===== config.mk =====
export PLATFORM = asap7
export DESIGN_NAME = snoop_req_arbiter
export DESIGN_NICKNAME = d
export VERILOG_FILES = /design/src/rtl/snoop_req_arbiter.sv
export SDC_FILE = /design/constraint.sdc
export NUM_CORES = 1
export LEC_CHECK = 0
export ABC_AREA = 1
export BUFFER_PORTS_ARGS = -buffer_cell BUFx2_ASAP7_75t_R
export CORE_AREA = 1 1 20.5 14.9
export CORNER = BC
export DETAILED_ROUTE_END_ITERATION = 6
export DIE_AREA = 0 0 21.5 15.9
export GPL_TIMING_DRIVEN = 0
export PLACE_DENSITY = 0.74
export SETUP_SLACK_MARGIN = 15.0
export SLEW_MARGIN = 20
export SYNTH_ARGS = -nofsm -noshare
export SYNTH_HDL_FRONTEND = slang
export SYNTH_SLANG_ARGS = --single-unit

===== constraint.sdc =====
# times in ps, capacitances in fF
create_clock -name clock -period 338 [get_ports clock]
set_clock_uncertainty 20 [all_clocks]
set_input_delay 50.7 -clock clock [delete_from_list [all_inputs] [get_ports clock]]
set_output_delay 50.7 -clock clock [all_outputs]
set_load 2 [all_outputs]

===== src/rtl/snoop_req_arbiter.sv =====
// Round-robin arbiter feeding three per-processor request FIFOs into a
// fixed-length snooping transaction window (one entry issued per window).
module snoop_req_arbiter #(
  parameter int FIFO_DEPTH = 2,
  parameter int WINDOW     = 5
) (
  input  logic        clock,
  input  logic        reset,
  input  logic [2:0]  req_valid,
  output logic [2:0]  req_ready,
  input  logic [8:0]  req_tag,
  input  logic [5:0]  req_pos,
  input  logic [2:0]  req_op,
  input  logic [47:0] req_data,
  output logic [1:0]  proc_num,
  output logic [2:0]  m_tag,
  output logic [1:0]  tag_position,
  output logic        op,
  output logic [15:0] data,
  output logic        issue_valid,
  output logic [2:0]  step,
  output logic        done_pulse
);

  localparam int PTR_W   = (FIFO_DEPTH > 1) ? $clog2(FIFO_DEPTH) : 1;
  localparam int CNT_W   = PTR_W + 1;
  localparam int ENTRY_W = 3 + 2 + 1 + 16;
  localparam logic [2:0] LAST_STEP = 3'(WINDOW - 1);

  typedef enum logic {
    IDLE  = 1'b0,
    ISSUE = 1'b1
  } state_t;

  state_t state_reg, state_next;
  logic [2:0]  step_reg, step_next;
  logic [1:0]  last_grant_reg;
  logic        load;
  logic        grant_any;
  logic [1:0]  grant_idx;
  logic [1:0]  cand;
  logic [2:0]  nonempty;
  logic [3:0]  nonempty_ext;
  logic [2:0]  push;
  logic [2:0]  pop;
  logic [ENTRY_W-1:0] head [0:3];

  logic [1:0]  proc_num_reg;
  logic [2:0]  m_tag_reg;
  logic [1:0]  pos_reg;
  logic        op_reg;
  logic [15:0] data_reg;

  // Per-processor queues; ready and non-empty come from registered count only.
  genvar gi;
  generate
    for (gi = 0; gi < 3; gi++) begin : g_queue
      logic [ENTRY_W-1:0] mem_reg [FIFO_DEPTH];
      logic [PTR_W-1:0]   wr_ptr_reg;
      logic [PTR_W-1:0]   rd_ptr_reg;
      logic [CNT_W-1:0]   count_reg;

      assign req_ready[gi] = (count_reg < CNT_W'(FIFO_DEPTH));
      assign nonempty[gi]  = (count_reg != '0);
      assign push[gi]      = req_valid[gi] & req_ready[gi];
      assign head[gi]      = mem_reg[rd_ptr_reg];

      always_ff @(posedge clock) begin
        if (push[gi]) begin
          mem_reg[wr_ptr_reg] <= {req_tag[3*gi +: 3], req_pos[2*gi +: 2],
                                  req_op[gi], req_data[16*gi +: 16]};
        end
        if (reset) begin
          wr_ptr_reg <= '0;
          rd_ptr_reg <= '0;
          count_reg  <= '0;
        end else begin
          if (push[gi]) wr_ptr_reg <= wr_ptr_reg + PTR_W'(1);
          if (pop[gi])  rd_ptr_reg <= rd_ptr_reg + PTR_W'(1);
          case ({push[gi], pop[gi]})
            2'b10:   count_reg <= count_reg + CNT_W'(1);
            2'b01:   count_reg <= count_reg - CNT_W'(1);
            default: count_reg <= count_reg;
          endcase
        end
      end
    end
  endgenerate

  assign head[3]      = '0;
  assign nonempty_ext = {1'b0, nonempty};

  function automatic logic [1:0] next_idx(input logic [1:0] i);
    return (i >= 2'd2) ? 2'd0 : i + 2'd1;
  endfunction

  // Round-robin search starting just after the previous grant.
  always_comb begin
    grant_any = 1'b0;
    grant_idx = 2'd0;
    cand      = next_idx(last_grant_reg);
    for (int k = 0; k < 3; k++) begin
      if (!grant_any && nonempty_ext[cand]) begin
        grant_any = 1'b1;
        grant_idx = cand;
      end
      cand = next_idx(cand);
    end
  end

  always_comb begin
    state_next = state_reg;
    step_next  = step_reg;
    load       = 1'b0;
    case (state_reg)
      IDLE: begin
        step_next = 3'd0;
        if (grant_any) begin
          state_next = ISSUE;
          load       = 1'b1;
        end
      end
      ISSUE: begin
        if (step_reg == LAST_STEP) begin
          step_next = 3'd0;
          if (grant_any) begin
            load = 1'b1;
          end else begin
            state_next = IDLE;
          end
        end else begin
          step_next = step_reg + 3'd1;
        end
      end
      default: begin
        state_next = IDLE;
        step_next  = 3'd0;
      end
    endcase
  end

  assign pop = load ? (3'b001 << grant_idx) : 3'b000;

  always_ff @(posedge clock) begin
    if (reset) begin
      state_reg      <= IDLE;
      step_reg       <= 3'd0;
      last_grant_reg <= 2'd2;
      proc_num_reg   <= 2'd0;
      m_tag_reg      <= 3'd0;
      pos_reg        <= 2'd0;
      op_reg         <= 1'b0;
      data_reg       <= 16'd0;
    end else begin
      state_reg <= state_next;
      step_reg  <= step_next;
      if (load) begin
        last_grant_reg <= grant_idx;
        proc_num_reg   <= grant_idx;
        {m_tag_reg, pos_reg, op_reg, data_reg} <= head[grant_idx];
      end
    end
  end

  assign issue_valid  = (state_reg == ISSUE);
  assign step         = step_reg;
  assign done_pulse   = issue_valid & (step_reg == LAST_STEP);
  assign proc_num     = proc_num_reg;
  assign m_tag        = m_tag_reg;
  assign tag_position = pos_reg;
  assign op           = op_reg;
  assign data         = data_reg;

endmodule


### Word-level counts from Yosys, hierarchy flattened

Memory sizes are Yosys's and may differ from the RTL's. A register that Yosys moved wholly into a read port is not among the register bits.
Cells that the tools add are included.

* register bits after elaboration: 42
* latch bits: 0
* bits in writable memories: 132
* bits in read-only memories: 0
* input port bits: 71
* output and inout port bits: 32
* word-level logic and storage cells: 111
* memories kept: 3

Memories
* g_queue[0].mem_reg: depth 2, width 22, rd ports 1, clocked after memory_dff 1, wr ports 1, line 58 `logic [ENTRY_W-1:0] mem_reg [FIFO_DEPTH];`
* g_queue[1].mem_reg: depth 2, width 22, rd ports 1, clocked after memory_dff 1, wr ports 1, line 58
* g_queue[2].mem_reg: depth 2, width 22, rd ports 1, clocked after memory_dff 1, wr ports 1, line 58

* add/sub/neg operators: 16
* $mul: 0
* div/mod/pow operators: 0
* order comparisons: 10
* equality and inequality tests: 7
* shifts and indexed selects: 1
* multiplexer cells: 41
* bitwise gates (word level): 6
* reductions and logical operators: 10

Operator list (count)
* $bmux W22 S2: 1
* $mux W22: 2
* $mux W1: 21
* $add A2 B1 Y2 const B: 6
* $mux W2: 6
* $pmux W2 S2: 3
* $reduce_bool A2 Y1: 6
* $lt A2 B3 Y1 const B: 3
* $add A1 B1 Y1 const B: 6
* $bmux W1 S2: 3
* $eq A2 B1 Y1 const B: 3
* $eq A2 B2 Y1 const B: 3
* $ge A2 B2 Y1 const B: 3
* $lt A2 B2 Y1 const B: 3
* $mux W3: 2
* $pmux W3 S2: 1
* $sub A2 B1 Y2 const B: 3
* $and A1 B1 Y1: 4
* $pmux W1 S2: 2
* $add A3 B1 Y3 const B: 1
* $eq A3 B3 Y1 const B: 1
* $ge A3 B3 Y1 const B: 1
* $not A2 Y3: 1
* $shl A1 B2 Y3 const A: 1
* other kinds (3): 5

### Longest topological paths before layout

Gate-level depths: netlist of the first run.

* depth in word-level cells: 17
* depth in mapped cells: 15
* depth with buffers taken out: 14

### Worst setup path after synthesis of the first run

OpenSTA, ideal clock, no wires.

* path type: register -> register
* start point: reg g_queue[0].count_reg[1]
* end point: reg m_tag_reg[2] (netlist: m_tag[2])
* library setup time: 15.1 ps
* arrival: 228.7 ps
* data required time: 302.9 ps
* path slack: 74.3 ps
* stages on the path, launching flop included: 13
* path buffers: 2
* clock period less this slack: 263.7 ps
* cells stage by stage: DFFHQNx1 BUFx2 NAND2x1 AOI21x1 NAND2x2 NOR2x1 NAND2x1 AND2x6 NAND2x2 BUFx12f AOI21x1 OA21x2 OA21x2

* cells in the longest elaborated chain, start to end: 14
* elaborated cells on any way between the ends: 24
* those cells by class: mux (18); bitwise (1); reduce/logical (5)

Ends and longest elaborated chain
* from (decl): line 61 `logic [CNT_W-1:0] count_reg;`
* from (signal assigned): line 81 `2'b10: count_reg <= count_reg + CNT_W'(1);`
* from (signal assigned): line 82 `2'b01: count_reg <= count_reg - CNT_W'(1);`
* from (signal assigned): line 83 `default: count_reg <= count_reg;`
* $reduce_bool A2 Y1 (*): line 64 `assign nonempty[gi] = (count_reg != '0);`
* $bmux W1 S2: line 103 `if (!grant_any && nonempty_ext[cand]) begin`
* $mux W1 (not written as such): line 103
* $mux W1: line 103
* $logic_not A1 Y1: line 103
* $logic_and A1 B1 Y1: line 103
* $mux W1: line 103
* $logic_not A1 Y1: line 103
* $logic_and A1 B1 Y1: line 103
* $mux W2: line 103
* $not A2 Y3 (not written as such): line 160 `{m_tag_reg, pos_reg, op_reg, data_reg} <= head[grant_idx];`
* $bmux W22 S2: line 160
* $mux W22 (not written as such) (2 in a row): line 160
* to (signal assigned): line 160
* to (decl): line 49 `logic [2:0] m_tag_reg;`

Mark *: on every way between the ends. The rest lies on a longest branch, timed or not. The select of a mux whose other input is x is not followed.
A chain may end at the register's enable or synchronous reset.

### Worst setup path in the final report of the first run

* start point: reg g_queue[1].count_reg[1]
* end point: reg data_reg[6] (netlist: data[6])

* cells in the longest elaborated chain, start to end: 14
* elaborated cells on any way between the ends: 24
* those cells by class: mux (18); bitwise (1); reduce/logical (5)

Ends and longest elaborated chain
* from (decl): line 61
* from (signal assigned): line 81
* from (signal assigned): line 82
* from (signal assigned): line 83
* $reduce_bool A2 Y1 (*): line 64
* $bmux W1 S2: line 103
* $mux W1 (not written as such): line 103
* $mux W1: line 103
* $logic_not A1 Y1: line 103
* $logic_and A1 B1 Y1: line 103
* $mux W1: line 103
* $logic_not A1 Y1: line 103
* $logic_and A1 B1 Y1: line 103
* $mux W2: line 103
* $not A2 Y3 (not written as such): line 160
* $bmux W22 S2: line 160
* $mux W22 (not written as such) (2 in a row): line 160
* to (signal assigned): line 160
* to (decl): line 52 `logic [15:0] data_reg;`

Marks and branches as above.

==> results of run 1 <==
[critical path, stage by stage (launching register included)]
cell and delay, ps:
DFFHQNx1 55, NAND2x2 24, NAND2x2 12, NAND3x1 18, NOR2x1 11, NAND2x1 12
AND2x6 24, NAND2x2 18, BUFx12f 22, AOI21x1 12, OA21x2 18, OA21x2 16
[layout by cell type, fill, tap and decap left out, types with 3 or more instances in the layout]
master	n
INVx5	4
BUFx3	4
AOI21x1	30
AND3x1	71
NAND2x2	4
BUFx2	315
INVx1	107
NAND2x1	106
AND2x2	10
AO21x1	119
BUFx10	16
NOR2x1	51
OA21x2	140
OAI21x1	5
NOR2x2	6
AO22x1	18
INVx6	4
DFFHQNx1	176
AOI211x1	3
[routing by layer]
| metal | up-vias | part of all wire |
|---|---|---|
| M1 | 3605 | - |
| M2 | 4868 | 0.43 |
| M3 | 508 | 0.45 |
| M4 | 81 | 0.10 |
| M5 | 2 | 0.024 |
| M6 | 0 | 0 |
| M7 | - | 0 |
[stage by stage]
stage / cell area (µm²) / setup WS (ps)
finish: 146 / 55.0
global route: 146 / 46.4
CTS: 145 / 60.8
detailed placement: 129 / 58.4
global placement: 129 / 61.3
floorplan: 118 / 74.3
[kinds of logic after synthesis]
logic type             after synthesis  share of synthesized area
XOR/XNOR                             5                    0.00691
AND/OR/NAND/NOR                    254                      0.196
buffers and inverters              176                     0.0877
AO/OA/AOI/OAI                      320                      0.275
flip-flops                         176                      0.434
[worst paths after layout]
check | from | endpoint | slack [ps] | depth (start not counted)
setup / recovery | g_queue[1].count_reg[1] | data[6] | 55 | 11
hold / removal | req_data[28] | g_queue[1].mem_reg[0][12] | 2 | 4
setup reg to reg | g_queue[1].count_reg[1] | data[6] | 55 | 11
hold reg to reg | g_queue[1].mem_reg[1][14] | g_queue[1].mem_reg[1][14] | 25 | 2
[area by class of cell]
| type | instances | area, µm² | share of cell area |
|---|---|---|---|
| clock buffer | 22 | 4.34 | 0.0298 |
| timing repair buffer | 258 | 18.8 | 0.129 |
| inverter | 111 | 5.00 | 0.0343 |
| buffer | 65 | 5.37 | 0.0368 |
| tap | 102 | 2.97 | 0.0204 |
| multi-input combinational | 579 | 56.6 | 0.388 |
| clock inverter | 10 | 1.52 | 0.0104 |
| sequential | 176 | 51.3 | 0.352 |
[power groups by stage]
stage                     logic (µW)  registers (µW)  clock network [µW]
final                           2060            1560                 718
after global routing            2150            1580                 742
after CTS                       2060            1560                 720
after detailed placement        2010            1590                   0
after global placement          2000            1590                   0
after floorplan                 1750            1580                   0
==> qor.csv, run 1 <==
stage,metric,value,unit
placed_design,DP Cell Count,1134,
drt,WL final,2.65,mm
timing,fmax,3530,MHz
finish,filler cell count,1348,
synth,Post-synth top cells,"176 x DFFHQNx1, 140 x OA21x2, 119 x AO21x1",
clocking,post-CTS setup buffer count,0,
finish,n_diodes,0,
die,die footprint,342,µm²
power,P_leak,0.0881,µW
power,Comb power frac,0.475,
finish,max reg flops,132,
timing,"Hold Violations, Final",0,
global_route,grt peak-use layer,M2,
die,starting density of the core,0.442,
power,Max IR drop VDD,7.60,mV
timing,setup TNS,0,ps
critical_path,CP Capture Type,flop,
timing,Final Setup Violations,0,
timing,pin slew with the least headroom to its limit,68.6,ps
drt,routed wl M4,265,µm
power,Sw Share,0.360,
run_status,status,"finished, final reports clean",
drt,initial drt markers,173,
die,# IOs,103,
power,Overall Power,4340,µW
critical_path,CP Data Required Time,373,ps
critical_path,Max Fanout on Critical Path,10,
drt,M2 wire length,1.14,mm
placed_design,post-DP HPWL,1.89,mm
die,die height,15.9,µm
job,max-cap violations,0,
synth,top cell type's share of synthesized area,0.434,
clocking,Post-CTS Resized,0,
synth,biggest area consumer among synthesized cells,DFFHQNx1,
global_route,first-pass GRT wire length,4.12,mm
clocking,htree depth,4,
drt,Wirelength per Cell,2.00,µm
synth,"count leader, synth",DFFHQNx1,
placed_design,IO Port Bufs,101,
synth,syn_nets,1002,
finish,Non-Filler Instances,1323,
synth,YS warnings,1,
timing,RSZ-0062 raised after global routing,false,
global_route,M4 Resource Use GR,0.0289,
drt,DRT Pass-1 Iters,4,
clocking,hold buffer count at cts,140,
synth,post-synth cell types,34,
clocking,Worst-Skew Late Latency,65,ps
clocking,CTS Buf Count,17,
drt,vias per cell,6.85,
power,clock share of power,0.165,
power,P_int,2780,µW
power,sequential power share,0.360,
finish,area grow syn2layout,23.4,%
die,cell row count,51,
global_route,GRT Util Overall,0.0957,
clocking,clock buffer depth,2,
critical_path,crit path DAT,318,ps
finish,Final Core Density,0.545,
global_route,vias in the first global route,8239,
finish,layout net count,1279,
power,power per cell area,29700,nW/µm²
synth,sequential share of the synthesized area,0.434,
die,core area,268,µm²
synth,fraction of registers with async set/reset,0,
synth,Avg Inst Size Synth,0.127,µm²
synth,Cells after Synth,931,
drt,Post-DRT Antenna Nets,0,
drt,M3 wire len,1.18,mm
timing,relative slew slack,0.786,
die,Die W,21.5,µm
global_route,largest net degree at the start of global routing,17,
timing,Final Max Slew Viols,0,
clocking,"Clk pin slew, worst setup/hold paths",16,ps
hold_path,Hold Crit Class,input port to flop,
synth,mapped cell area,118,µm²
synth,"FF+latch count, synth",176,
clocking,clock root buffer,BUFx4,
critical_path,CP Launch Type,flop,
finish,layout cell share with drive strength beyond 1,0.432,
synth,Area contributors post-synth,"DFFHQNx1 43%, OA21x2 12%, AO21x1 8.8%, NAND2x1 7.8%, AND3x1 5.3%",
drt,vias post-DR,9064,
global_route,GR Util M2,0.244,
timing,crit path time final,283,ps
placed_design,Placer Congestion,0.573,
global_route,M3 Usage GRT,0.175,
global_route,grt total ovfl,0,
critical_path,crit path kind,flop to flop,
power,P_sw,1560,µW
synth,"Top FF cell, synth",DFFHQNx1,
clocking,CTS tree,built,
drt,# DRC,0,
timing,Final period util,0.837,
timing,Hold WS,1.50,ps
clocking,clock sink total,176,
No activity file was read; power rests on OpenSTA's default activity.
==> run 2: changes to the inputs <==
- PLACE_DENSITY: 0.74 -> 0.77
- clock period: 338 -> 250 ps (I/O delays scaled with it)
==> run 2 against run 1 <==
Effect of this change: the run now ends with negative setup slack unresolved; power up 44%; cell count up 7.3%; clock power up 36%.
==> qor.csv, run 2 (synthesis gave the netlist of run 1 again) <==
stage,metric,value,unit,change
timing,setup TNS,-236,ps,-236 ps
timing,fmax,3790,MHz,+7.3%
power,power per cell area,40500,nW/µm²,+36%
finish,area grow syn2layout,30.5,%,
die,# IOs,103,,unchanged
critical_path,Max Fanout on Critical Path,7,,-3
drt,vias post-DR,9577,,+5.7%
clocking,clock root buffer,BUFx4,,
placed_design,DP Cell Count,1134,,unchanged
global_route,GRT Util Overall,0.0990,,+0.00326
clocking,clock sink total,176,,unchanged
finish,max reg flops,132,,unchanged
drt,# DRC,0,,unchanged
timing,RSZ-0062 raised after global routing,true,,
die,die height,15.9,µm,unchanged
placed_design,post-DP HPWL,1.88,mm,-0.36%
die,Die W,21.5,µm,unchanged
timing,relative slew slack,0.803,,+0.0169
critical_path,crit path kind,flop to flop,,
clocking,CTS Buf Count,17,,unchanged
timing,Final period util,1.06,,+0.218
drt,M2 wire length,1.12,mm,-1.3%
drt,initial drt markers,189,,+9.2%
run_status,status,"finished, violations left",,
finish,fin area,154,µm²,+5.7%
run_status,violated checks,negative setup slack,,
clocking,CTS tree,built,,
clocking,clock buffer depth,2,,unchanged
timing,Final Setup Violations,30,,+30
finish,Final Core Density,0.576,,+0.0313
global_route,vias in the first global route,8721,,+5.9%
placed_design,IO Port Bufs,101,,unchanged
timing,crit path time final,264,ps,-19.2 ps
drt,Post-DRT Antenna Nets,0,,unchanged
timing,pin slew with the least headroom to its limit,63.2,ps,-5.39 ps
die,starting density of the core,0.442,,unchanged
timing,Final Max Slew Viols,0,,unchanged
critical_path,CP Launch Type,flop,,
global_route,largest net degree at the start of global routing,17,,unchanged
drt,Wirelength per Cell,1.95,µm,-2.4%
finish,layout net count,1377,,+7.7%
job,max-cap violations,0,,unchanged
die,die footprint,342,µm²,unchanged
timing,"Hold Violations, Final",0,,unchanged
clocking,htree depth,4,,unchanged
drt,M3 wire len,1.28,mm,+8.8%
drt,WL final,2.77,mm,+4.7%
finish,layout cell share with drive strength beyond 1,0.482,,+0.0494
clocking,Worst-Skew Late Latency,65,ps,about the same
die,core area,268,µm²,unchanged
finish,n_diodes,0,,unchanged
critical_path,CP Data Required Time,284,ps,-89 ps
drt,vias per cell,6.74,,-1.6%
global_route,first-pass GRT wire length,4.28,mm,+3.9%
critical_path,crit path DAT,298,ps,-20 ps
timing,setup ws final,-13.8,ps,-68.8 ps
die,cell row count,51,,unchanged
finish,"leading cell type in the layout, fill and taps excluded",BUFx2,,
placed_design,post-placement cell area,129,µm²,+0.28%
power,Max IR drop VDD,11.0,mV,+44%
power,P_leak,0.0958,µW,+8.7%
placed_design,Placer Congestion,0.589,,+2.8%
finish,"commonest cells after routing, fill and taps aside","380 x BUFx2, 173 x DFFHQNx1, 140 x OA21x2",,
drt,DRT Pass-1 Iters,4,,unchanged
global_route,grt total ovfl,0,,unchanged
drt,routed wl M4,295,µm,+11%
clocking,"Clk pin slew, worst setup/hold paths",14,ps,about the same
finish,Non-Filler Instances,1420,,+7.3%
hold_path,Hold Crit Class,input port to flop,,
critical_path,CP Capture Type,flop,,
run 2: cell types whose count changed in the layout (fill, tap and decap cells not counted), sizes merged:
cell     before  now
CKINVDC       2    1
BUF         345  444
INV         119  118
run 2: final timing paths:
| path | startpoint | to | slack [ps] | depth (start not counted) |
|---|---|---|---|---|
| max | last_grant_reg[1] | data[5] | -14 | 12 |
| min | req_data[47] | g_queue[2].mem_reg[0][15] | 0.6 | 5 |
| max reg2reg | last_grant_reg[1] | data[5] | -14 | 12 |
| min reg2reg | g_queue[1].mem_reg[1][6] | g_queue[1].mem_reg[1][6] | 25 | 2 |
run 2: what timing repair did:
action | in CTS | in global routing
gates cloned | 2 | 0
setup buffers | 22 | 6
hold endpoints to repair | 149 | 8
resized for setup | 9 | 3
hold buffers | 217 | 8
pin swaps | 26 | 10
setup endpoints to repair | 38 | 68
run 2: final cells by class:
| cell class | count | area (µm²) |
|---|---|---|
| inverter | 111 | 5.06 |
| buffer | 65 | 5.63 |
| timing repair buffer | 356 | 26.6 |
| fill | 1313 | 113 |
| tap | 102 | 2.97 |
| clock buffer | 23 | 4.62 |
| sequential | 176 | 51.4 |
| multi-input combinational | 579 | 57.0 |
| clock inverter | 8 | 1.02 |
run 2: critical path: stages, from the launching register on:
cell and delay, ps:
DFFHQNx1 39, BUFx6f 18, AND2x4 17, NAND2x2 9, NAND3x1 19, NOR2x1 11
NAND2x1 12, AND2x6 21, NAND2x2 17, BUFx12f 20, AOI21x1 10, OA21x2 17
OA21x2 15
run 2: where the power goes:
| group | internal [µW] | switching [µW] | total, µW |
|---|---|---|---|
| clock | 538 | 436 | 973 |
| combinational | 1640 | 1530 | 3160 |
| sequential | 1870 | 249 | 2110 |
| total | 4040 | 2210 | 6250 |
run 2: through the flow:
step / total power [µW] / hold slack, ps / setup slack, ps
2_1_floorplan: 4520 / 23.1 / -8.86
3_3_place_gp: 4860 / 24.5 / -22.7
3_5_place_dp: 4890 / 24.4 / -24.3
4_1_cts: 6180 / 0.00765 / -11.2
5_1_grt: 6420 / 0.0208 / -18.2
6_report: 6250 / 0.566 / -13.8
run 2: per-layer routing:
layer  up-vias  part of all wire  track usage
M7           -                 0            0
M5           0             0.025       0.0209
M4          83              0.11       0.0228
M6           0                 0            0
M3         608              0.46        0.191
M2        5087              0.41        0.247
M1        3799                 -            -
